$ cat config.mk
export PLATFORM = asap7
export DESIGN_NAME = rpn_exec_flat
export DESIGN_NICKNAME = d
export VERILOG_FILES = /design/src/rtl/rpn_pkg.sv /design/src/rtl/rpn_exec_if.sv /design/src/rtl/rpn_alu.sv /design/src/rtl/rpn_exec.sv /design/src/flat_wrapper.sv
export SDC_FILE = /design/constraint.sdc
export NUM_CORES = 2
export LEC_CHECK = 0
export BUFFER_PORTS_ARGS = -buffer_cell BUFx4_ASAP7_75t_R
export CAP_MARGIN = 20
export CORE_MARGIN = 1
export CORE_UTILIZATION = 30
export CORNER = BC
export CTS_BUF_LIST = BUFx2_ASAP7_75t_R BUFx4_ASAP7_75t_R BUFx8_ASAP7_75t_R
export DETAILED_ROUTE_END_ITERATION = 7
export GPL_TIMING_DRIVEN = 0
export RECOVER_POWER = 50
export SYNTH_ARGS = -nofsm -noshare
export SYNTH_HDL_FRONTEND = slang
export SYNTH_SLANG_ARGS = --single-unit
$ cat constraint.sdc
# times in ps, capacitances in fF
create_clock -name CLK -period 1000 [get_ports CLK]
set_input_delay 100 -clock CLK [delete_from_list [all_inputs] [get_ports CLK]]
set_output_delay 100 -clock CLK [all_outputs]
set_load 5 [all_outputs]
$ cat src/rtl/rpn_pkg.sv
// Shared constants for the RPN execution unit: opcodes, error codes and FSM encoding.
package rpn_pkg;

    typedef logic [2:0] opcode_t;

    localparam opcode_t OP_ADD = 3'd0;
    localparam opcode_t OP_SUB = 3'd1;
    localparam opcode_t OP_MUL = 3'd2;
    localparam opcode_t OP_AND = 3'd3;
    localparam opcode_t OP_OR  = 3'd4;
    localparam opcode_t OP_XOR = 3'd5;
    localparam opcode_t OP_EQU = 3'd6;
    localparam opcode_t OP_CLR = 3'd7;

    localparam logic [1:0] ERR_NONE  = 2'd0;
    localparam logic [1:0] ERR_UNDER = 2'd1;
    localparam logic [1:0] ERR_OVER  = 2'd2;
    localparam logic [1:0] ERR_EQU   = 2'd3;

    localparam logic [3:0] ST_IDLE   = 4'd0;
    localparam logic [3:0] ST_POP_B  = 4'd1;
    localparam logic [3:0] ST_POP_A  = 4'd2;
    localparam logic [3:0] ST_EXEC   = 4'd3;
    localparam logic [3:0] ST_PUSH   = 4'd4;
    localparam logic [3:0] ST_POP_R  = 4'd5;
    localparam logic [3:0] ST_RESULT = 4'd6;
    localparam logic [3:0] ST_DRAIN  = 4'd7;
    localparam logic [3:0] ST_ERROR  = 4'd8;

endpackage

$ cat src/rtl/rpn_exec_if.sv
// Token, stack and result handshakes of the RPN execution unit.
interface rpn_exec_if #(
    parameter int W = 32
);
    // Every *_STB/*_ACK pair transfers on a cycle where both are high; a
    // strobe is held with stable data until acknowledged. POP_ACK alone is a
    // one-cycle command: POP_DAT is the top now, the stack drops it next edge.
    logic         TOK_STB;
    logic         TOK_OP;
    logic [W-1:0] TOK_DAT;
    logic         TOK_ACK;
    logic         PUSH_STB;
    logic [W-1:0] PUSH_DAT;
    logic         PUSH_ACK;
    logic [W-1:0] POP_DAT;
    logic         POP_ACK;
    logic         RES_STB;
    logic [W-1:0] RES_DAT;
    logic         RES_ACK;

    modport master (
        input  TOK_STB, TOK_OP, TOK_DAT, PUSH_ACK, POP_DAT, RES_ACK,
        output TOK_ACK, PUSH_STB, PUSH_DAT, POP_ACK, RES_STB, RES_DAT
    );

    modport slave (
        output TOK_STB, TOK_OP, TOK_DAT, PUSH_ACK, POP_DAT, RES_ACK,
        input  TOK_ACK, PUSH_STB, PUSH_DAT, POP_ACK, RES_STB, RES_DAT
    );

endinterface

$ cat src/rtl/rpn_alu.sv
// Combinational ALU: unsigned modulo-2^W arithmetic and bitwise ops, A is the deeper operand.
module rpn_alu
    import rpn_pkg::*;
#(
    parameter int W = 32
) (
    input  logic [W-1:0] a,
    input  logic [W-1:0] b,
    input  opcode_t      op,
    output logic [W-1:0] y
);

    always_comb begin
        y = '0;
        case (op)
            OP_ADD:  y = a + b;
            OP_SUB:  y = a - b;
            OP_MUL:  y = a * b;
            OP_AND:  y = a & b;
            OP_OR:   y = a | b;
            OP_XOR:  y = a ^ b;
            default: y = '0;
        endcase
    end

endmodule

$ cat src/rtl/rpn_exec.sv
// RPN execution unit: consumes tokens, masters the operand stack, and delivers EQU results.
module rpn_exec
    import rpn_pkg::*;
#(
    parameter int W     = 32,
    parameter int DEPTH = 16
) (
    input  logic                     CLK,
    input  logic                     RST,
    rpn_exec_if.master               bus,
    output logic                     ERR,
    output logic [1:0]               ERR_CODE,
    output logic [$clog2(DEPTH):0]   DEPTH_O,
    output logic [3:0]               dbg_state
);

    localparam int DW = $clog2(DEPTH) + 1;
    localparam logic [DW-1:0] DEPTH_FULL = DW'(DEPTH);

    logic [3:0]    state;
    logic [DW-1:0] depth;
    logic [W-1:0]  a_q;
    logic [W-1:0]  b_q;
    logic [W-1:0]  push_q;
    logic [W-1:0]  res_q;
    logic [W-1:0]  alu_y;
    opcode_t       op_q;
    opcode_t       tok_opc;
    logic          tok_fire;
    logic          push_fire;

    assign tok_opc   = bus.TOK_DAT[2:0];
    assign tok_fire  = bus.TOK_STB & bus.TOK_ACK;
    assign push_fire = bus.PUSH_STB & bus.PUSH_ACK;

    assign bus.TOK_ACK  = !RST && (state == ST_IDLE || state == ST_ERROR);
    assign bus.PUSH_STB = (state == ST_PUSH);
    assign bus.PUSH_DAT = push_q;
    // The stack gives push priority, so pops only come from states that never push.
    assign bus.POP_ACK  = (state == ST_POP_B) || (state == ST_POP_A) || (state == ST_POP_R) ||
                          (state == ST_DRAIN && depth != '0);
    assign bus.RES_STB  = (state == ST_RESULT);
    assign bus.RES_DAT  = res_q;

    assign DEPTH_O   = depth;
    assign dbg_state = state;

    rpn_alu #(.W(W)) u_alu (
        .a  (a_q),
        .b  (b_q),
        .op (op_q),
        .y  (alu_y)
    );

    always_ff @(posedge CLK) begin
        if (RST) begin
            state    <= ST_IDLE;
            depth    <= '0;
            a_q      <= '0;
            b_q      <= '0;
            push_q   <= '0;
            res_q    <= '0;
            op_q     <= OP_ADD;
            ERR      <= 1'b0;
            ERR_CODE <= ERR_NONE;
        end else begin
            if (push_fire) begin
                depth <= depth + DW'(1);
            end else if (bus.POP_ACK) begin
                depth <= depth - DW'(1);
            end

            case (state)
                ST_IDLE: begin
                    if (tok_fire) begin
                        if (!bus.TOK_OP) begin
                            if (depth == DEPTH_FULL) begin
                                state    <= ST_ERROR;
                                ERR      <= 1'b1;
                                ERR_CODE <= ERR_OVER;
                            end else begin
                                push_q <= bus.TOK_DAT;
                                state  <= ST_PUSH;
                            end
                        end else begin
                            op_q <= tok_opc;
                            case (tok_opc)
                                OP_EQU: begin
                                    if (depth != DW'(1)) begin
                                        state    <= ST_ERROR;
                                        ERR      <= 1'b1;
                                        ERR_CODE <= ERR_EQU;
                                    end else begin
                                        state <= ST_POP_R;
                                    end
                                end
                                OP_CLR: state <= ST_DRAIN;
                                default: begin
                                    if (depth < DW'(2)) begin
                                        state    <= ST_ERROR;
                                        ERR      <= 1'b1;
                                        ERR_CODE <= ERR_UNDER;
                                    end else begin
                                        state <= ST_POP_B;
                                    end
                                end
                            endcase
                        end
                    end
                end
                // B is on top, so it is popped first and A is uncovered next.
                ST_POP_B: begin
                    b_q   <= bus.POP_DAT;
                    state <= ST_POP_A;
                end
                ST_POP_A: begin
                    a_q   <= bus.POP_DAT;
                    state <= ST_EXEC;
                end
                ST_EXEC: begin
                    push_q <= alu_y;
                    state  <= ST_PUSH;
                end
                ST_PUSH: begin
                    if (bus.PUSH_ACK) state <= ST_IDLE;
                end
                ST_POP_R: begin
                    res_q <= bus.POP_DAT;
                    state <= ST_RESULT;
                end
                ST_RESULT: begin
                    if (bus.RES_ACK) state <= ST_IDLE;
                end
                ST_DRAIN: begin
                    if (depth == '0) begin
                        ERR      <= 1'b0;
                        ERR_CODE <= ERR_NONE;
                        state    <= ST_IDLE;
                    end
                end
                ST_ERROR: begin
                    if (tok_fire && bus.TOK_OP && tok_opc == OP_CLR) state <= ST_DRAIN;
                end
                default: state <= ST_IDLE;
            endcase
        end
    end

endmodule

$ cat src/flat_wrapper.sv
// flat-port wrapper written by rule: the top's interface ports become plain ports
module rpn_exec_flat import rpn_pkg::*;
#(
    parameter int W     = 32,
    parameter int DEPTH = 16
)
  (CLK, RST, ERR, ERR_CODE, DEPTH_O, dbg_state, bus_TOK_STB, bus_TOK_OP, bus_TOK_DAT, bus_PUSH_ACK, bus_POP_DAT, bus_RES_ACK, bus_TOK_ACK, bus_PUSH_STB, bus_PUSH_DAT, bus_POP_ACK, bus_RES_STB, bus_RES_DAT);
  rpn_exec_if #(.W(W)) bus_i ();
  input  logic CLK;
  input  logic RST;
  output logic ERR;
  output logic [1:0] ERR_CODE;
  output logic [$clog2(DEPTH):0] DEPTH_O;
  output logic [3:0] dbg_state;
  input wire logic [$bits(bus_i.TOK_STB)-1:0] bus_TOK_STB;
  input wire logic [$bits(bus_i.TOK_OP)-1:0] bus_TOK_OP;
  input wire logic [$bits(bus_i.TOK_DAT)-1:0] bus_TOK_DAT;
  input wire logic [$bits(bus_i.PUSH_ACK)-1:0] bus_PUSH_ACK;
  input wire logic [$bits(bus_i.POP_DAT)-1:0] bus_POP_DAT;
  input wire logic [$bits(bus_i.RES_ACK)-1:0] bus_RES_ACK;
  output wire logic [$bits(bus_i.TOK_ACK)-1:0] bus_TOK_ACK;
  output wire logic [$bits(bus_i.PUSH_STB)-1:0] bus_PUSH_STB;
  output wire logic [$bits(bus_i.PUSH_DAT)-1:0] bus_PUSH_DAT;
  output wire logic [$bits(bus_i.POP_ACK)-1:0] bus_POP_ACK;
  output wire logic [$bits(bus_i.RES_STB)-1:0] bus_RES_STB;
  output wire logic [$bits(bus_i.RES_DAT)-1:0] bus_RES_DAT;
  assign bus_i.TOK_STB = bus_TOK_STB;
  assign bus_i.TOK_OP = bus_TOK_OP;
  assign bus_i.TOK_DAT = bus_TOK_DAT;
  assign bus_i.PUSH_ACK = bus_PUSH_ACK;
  assign bus_i.POP_DAT = bus_POP_DAT;
  assign bus_i.RES_ACK = bus_RES_ACK;
  assign bus_TOK_ACK = bus_i.TOK_ACK;
  assign bus_PUSH_STB = bus_i.PUSH_STB;
  assign bus_PUSH_DAT = bus_i.PUSH_DAT;
  assign bus_POP_ACK = bus_i.POP_ACK;
  assign bus_RES_STB = bus_i.RES_STB;
  assign bus_RES_DAT = bus_i.RES_DAT;
  rpn_exec #(.W(W), .DEPTH(DEPTH)) u_core (.CLK(CLK), .RST(RST), .bus(bus_i), .ERR(ERR), .ERR_CODE(ERR_CODE), .DEPTH_O(DEPTH_O), .dbg_state(dbg_state));
endmodule
After elaboration in Yosys (flattened, before gate mapping)
Index checks and enable logic that the tools add are counted. Widths: inputs -> output; s select.

Order comparisons: 1. Add/sub/neg operators: 4. Multiply operators: 1. Bitwise logic cells: 5. Reduce and logical (&&, ||, !) cells: 20. Equality and inequality tests: 28. Muxes and demuxes: 34.

Operators by type and width (count): $pmux 32 s6 (1); $mux 32 (3); $pmux 32 s2 (1); $mux 4 (9); $pmux 4 s9 (1); $add 32x32->32 (1); $and 32x32->32 (1); $mul 32x32->32 (1); $or 32x32->32 (1); $sub 32x32->32 (1); $xor 32x32->32 (1); $eq 4x3->1 const B (4); $eq 3x3->1 const B (4); $mux 2 (6); $ne 2x2->1 const B (6); $mux 5 (2); $eq 4x2->1 const B (2); $ne 4x4->1 const B (2); $pmux 2 s2 (2); $pmux 4 s2 (1); $reduce_and 7->1 (1); $eq 3x2->1 const B (2); $mux 1 (6); $ne 3x3->1 const B (2); 22 further kinds (32).

Output and inout port bits: 80. Input bits: 70. Register bits: 143.

Depth between registers and ports, before layout
Word-level depth: 8. Depth in mapped cells: 32.

Cells and area by module
A second synthesis with hierarchy kept.

Cells, all modules: 3583. Area total of the unflattened synthesis: 392.581 sq um.

By module, submodules not included: rpn_alu (area an instance 295.405 sq um, cells each 2812, times used 1, sequential area each 0.000 sq um); rpn_exec (area an instance 97.176 sq um, cells each 771, times used 1, sequential area each 41.699 sq um).

Least setup slack after synthesis
Ideal clock, no wire load.

Kind: register to register. Start: register u_core.b_q[5]. End: register u_core.push_q[30], in the netlist u_core.bus.PUSH_DAT[30]. Arrival: 760.5 ps. Data required time: 984.7 ps. Setup slack: 224.2 ps. Path buffers: 5. Cell stages (with the launch flop): 27. Setup time: 15.3 ps. Path through: DFFHQNx1 -> BUFx3 -> BUFx3 -> BUFx2 -> BUFx2 -> BUFx2 -> NOR2x1 -> FAx1 -> FAx1 -> FAx1 -> OR3x1 -> INVx1 -> NOR2x1 -> XOR2x2 -> FAx1 -> INVx1 -> FAx1 -> OA211x2 -> AO21x1 -> OR5x1 -> AO32x1 -> OA21x2 -> OA211x2 -> OA21x2 -> XNOR2x1 -> AO221x1 -> AND3x1.

Longest elaborated chain between the ends: 3. Elaborated cells on any way between the ends: 5. Classes of those cells: add/sub: 2; mul: 1; mux: 2.

Ends and longest elaborated chain: start: declaration (RTL line rpn_exec.sv:23) `logic [W-1:0] b_q;`; start signal: assignment (RTL line rpn_exec.sv:113) `b_q <= bus.POP_DAT;`; $mul 32x32->32, or another cell as far along (RTL line rpn_alu.sv:18) `OP_MUL: y = a * b;`; $pmux 32 s6 * (RTL line rpn_alu.sv:15) `case (op)`; $pmux 32 s2 * (RTL line rpn_exec.sv:73) `case (state)`; end signal: assignment (RTL line rpn_exec.sv:82) `push_q <= bus.TOK_DAT;`; end signal: assignment (RTL line rpn_exec.sv:121) `push_q <= alu_y;`; end: declaration (RTL line rpn_exec.sv:24) `logic [W-1:0] push_q;`.

Mark *: on every way between the ends. The rest lies on a longest branch, timed or not. A chain may end at the register's enable or synchronous reset.

Final worst setup path
Start: register u_core.a_q[1]. End: register u_core.push_q[30], in the netlist u_core.bus.PUSH_DAT[30].

Longest elaborated chain between the ends: 3. Elaborated cells on any way between the ends: 5. Classes of those cells: add/sub: 2; mul: 1; mux: 2.

Ends and longest elaborated chain: start: declaration (RTL line rpn_exec.sv:22) `logic [W-1:0] a_q;`; start signal: assignment (RTL line rpn_exec.sv:117) `a_q <= bus.POP_DAT;`; $mul 32x32->32, or another cell as far along (RTL line rpn_alu.sv:18); $pmux 32 s6 * (RTL line rpn_alu.sv:15); $pmux 32 s2 * (RTL line rpn_exec.sv:73).

Marks and branches as above.

==> impl_metrics.ini <==
[detailed_routing]
routed-via-count = 30400
drc = 0
drt-total-wl_um = 12200
first_pass_iters = 4
wl_per_cell_um = 3.01
via_per_inst = 7.55
drt_iter0_markers = 766
antenna_left = 0

[logic_synthesis]
synth.yosys.warnings = 1
netlist-cell-type-count = 44
synth_cells = 3523
postSynthAreaPerCell_um2 = 0.110
syn-num-nets = 3991
yosys.cell_count.top_type = INVx1_ASAP7_75t_R
synthTopCellsByArea = FAx1_ASAP7_75t_R 21%, NOR2x1_ASAP7_75t_R 12%, DFFHQNx1_ASAP7_75t_R 11%
netlist.area_leader.share = 0.211
postSynthRegisterBits = 143
leading_cell_types_by_count_after_synthesis = 810 x INVx1_ASAP7_75t_R, 551 x NOR2x1_ASAP7_75t_R, 398 x FAx1_ASAP7_75t_R
synth_area_leader_cell = FAx1_ASAP7_75t_R
most_common_flop_cell_mapped_by_yosys = DFFHQNx1_ASAP7_75t_R
async_flop_share = 0
syn-cell-area_um2 = 386
ys_seq_area_frac = 0.108

[outcome]
run_status = complete, no violations

[cts]
ctsResizeCount = 0
cts_max_path_buffers = 2
clk_pin_slew_worst_paths_ps = 15
numCtsBuffers = 17
insertion_delay_ps = 56
clock-root-buffer = BUFx8_ASAP7_75t_R
cts.sink_count = 143
cts_hold_buf = 0
post_cts.repair.setup_buffers = 0
tritoncts = built
cts.htree.levels = 4

[floorplanning]
dieArea_um2 = 1430
fp.dieH_um = 37.9
placementRows = 132
floorplan.initialDensity = 0.302
die_w_um = 37.9
fp.coreArea_um2 = 1280
pin_count = 150

[timing]
worst_slew_pin_tran_ps = 95.0
drv_slew = 0
relative_max_transition_margin = 0.703
finalSetupViolCount = 0
finalWorstPathRequiredPeriod_ps = 886
timing_hold_violations_final = 0
final.setup.tns_ps = 0
final.period_utilization = 0.886
hold-worst-slack_ps = 43.6
unrepaired_setup_endpoints_after_global_routing = no
max_freq_mhz = 1130
clock_skew_ps = 8.26

[setup_path]
worst_ep_required_time_ps = 1044
worst_r2r_path_depth = 28
startpoint_of_the_lowest_slack_register_to_register_path = u_core.a_q[1]
ff2ff_setup_slack_ps = 114
maximum_single_stage_delay_on_the_critical_path_ps = 69
worst-path-buf-inv = 8
critical_path.startpoint = u_core.a_q[1]
critical_path.max_fanout = 10
cp.arrival_ps = 930
critPathKind = flop to flop
cpLargestDelayFamily = buffers and inverters
cpMaxStageDelayCell = FAx1_ASAP7_75t_R
timing.critical_path.from_type = flop
crit_path_end_kind = flop
crit-reg2reg-capture = u_core.bus.PUSH_DAT[30]

[placed_design]
dpl-instance-area_um2 = 410
routability_congestion = 0.633
numPortBuffers = 147
place.detailed.hpwl_um = 9960

[worst_hold_path]
min_path_type = flop to flop
whs_path_depth = 2
start_point_of_the_worst_min_delay_path = u_core.bus.PUSH_DAT[26]
endpoint_with_the_worst_hold_slack = u_core.bus.PUSH_DAT[26]

[pwr]
power_density_nw_per_um2 = 7220
static-leakage-power_uw = 0.303
vdd_drop_max_v = 0.00204
report.power.total_uw = 3000

[cells_and_area]
num_antenna_cells = 0
filler_cell_count = 6252
fin_nets = 4157
share_of_final_layout_standard_cells_stronger_than_drive_strength_1 = 0.335
syn_to_final_growth_pct = 7.57
fin_area_um2 = 415

[flow_run]
drv.max_cap_violation_count = 0

[grt]
grt.total_usage = 0.100
grt_max_degree = 17
grt_overflow_total = 0
vias_in_the_first_global_route = 26900
grt_first_pass_wirelength_um = 17300
layer usage:
| layer | GRT usage | wire, µm | up-vias |
|---|---|---|---|
| M7 | 0.00312 | 44 | - |
| M1 | - | - | 10200 |
| M2 | 0.230 | 4290 | 17600 |
| M3 | 0.203 | 5880 | 2271 |
| M4 | 0.0305 | 1550 | 272 |
| M6 | 0.00159 | 20 | 16 |
| M5 | 0.0208 | 369 | 18 |
through the flow:
stage          cells  setup WS [ps]  utilization
2_1_floorplan   3523            224            -
3_3_place_gp    4001            116        0.322
3_5_place_dp    4001            114        0.322
4_1_cts         4033            120        0.325
5_1_grt         4033           87.4        0.325
6_report        4033            114        0.325
worst register-to-register path, delay by kind of cell, from the launching register on:
kind	cells	stage delay [ps]
AND/OR/NAND/NOR	6	142
flip-flops	1	36
adder cells (fa/ha/maj)	5	226
AO/OA/AOI/OAI	7	186
XOR/XNOR	2	39
buffers and inverters	8	250
report_power, final:
part	total (µW)	internal (µW)	switching, µW
clock	188	91.2	96.5
combinational	2460	1090	1370
sequential	346	305	41.8
layout make-up:
type	instances	area, µm²	share of cell area
timing repair buffer	147	15.0	0.0361
sequential	143	41.7	0.100
multi-input combinational	2323	290	0.699
inverter	810	35.4	0.0854
clock inverter	12	1.25	0.00302
tap	331	9.65	0.0233
clock buffer	20	3.30	0.00794
buffer	247	18.5	0.0446
cells by family (layout without fill, tap and decap cells):
family,count (synthesis),after routing,share of synthesized area
and+or+nand+nor,1067,1067,0.248
buffers and inverters,1057,1236,0.140
AOI/OAI and AO/OA,510,510,0.153
adders and majority gates,457,457,0.231
xor gates and xnor gates,289,289,0.121
DFF,143,143,0.108
registers in the layout, summed over array words and instances, names as in the netlist:
| signal | flops |
|---|---|
| u_core.DEPTH_O | 5 |
| u_core.dbg_state | 4 |
| u_core.bus.RES_DAT | 32 |
| u_core.b_q | 32 |
| u_core.ERR | 1 |
| u_core.op_q | 3 |
| u_core.a_q | 32 |
| u_core.bus.PUSH_DAT | 32 |
| u_core.ERR_CODE | 2 |
how the worst max path moves through the flow:
| stage | cells past startpoint | end |
|---|---|---|
| 3_3_place_gp | 28 | u_core.bus.PUSH_DAT[30] |
| 4_1_cts | 28 | u_core.bus.PUSH_DAT[30] |
| 2_1_floorplan | 26 | u_core.bus.PUSH_DAT[30] |
| 3_5_place_dp | 28 | u_core.bus.PUSH_DAT[30] |
| 6_report | 28 | u_core.bus.PUSH_DAT[30] |
| 5_1_grt | 28 | u_core.bus.PUSH_DAT[30] |
cells in the final DEF (no fill, tap or decap), drive strengths merged, types with 4 or more instances in the layout:
master	synthesis	routed
DFFHQN	143	143
OR4	22	22
AOI21	7	7
OA21	83	83
NOR2	551	551
AND4	22	22
OAI21	19	19
OA22	9	9
AND2	90	90
AND3	48	48
INV	810	821
MAJ	59	59
XOR2	88	88
OR5	5	5
OAI22	4	4
BUF	247	414
OR3	55	55
AO31	5	5
AO32	22	22
AO221	52	52
OR2	104	104
NAND2	150	150
FA	398	398
AOI211	8	8
OA211	175	175
AO21	111	111
XNOR2	201	201
AND5	12	12
NAND3	5	5
OA31	4	4
(Power assumes the default switching activity.)
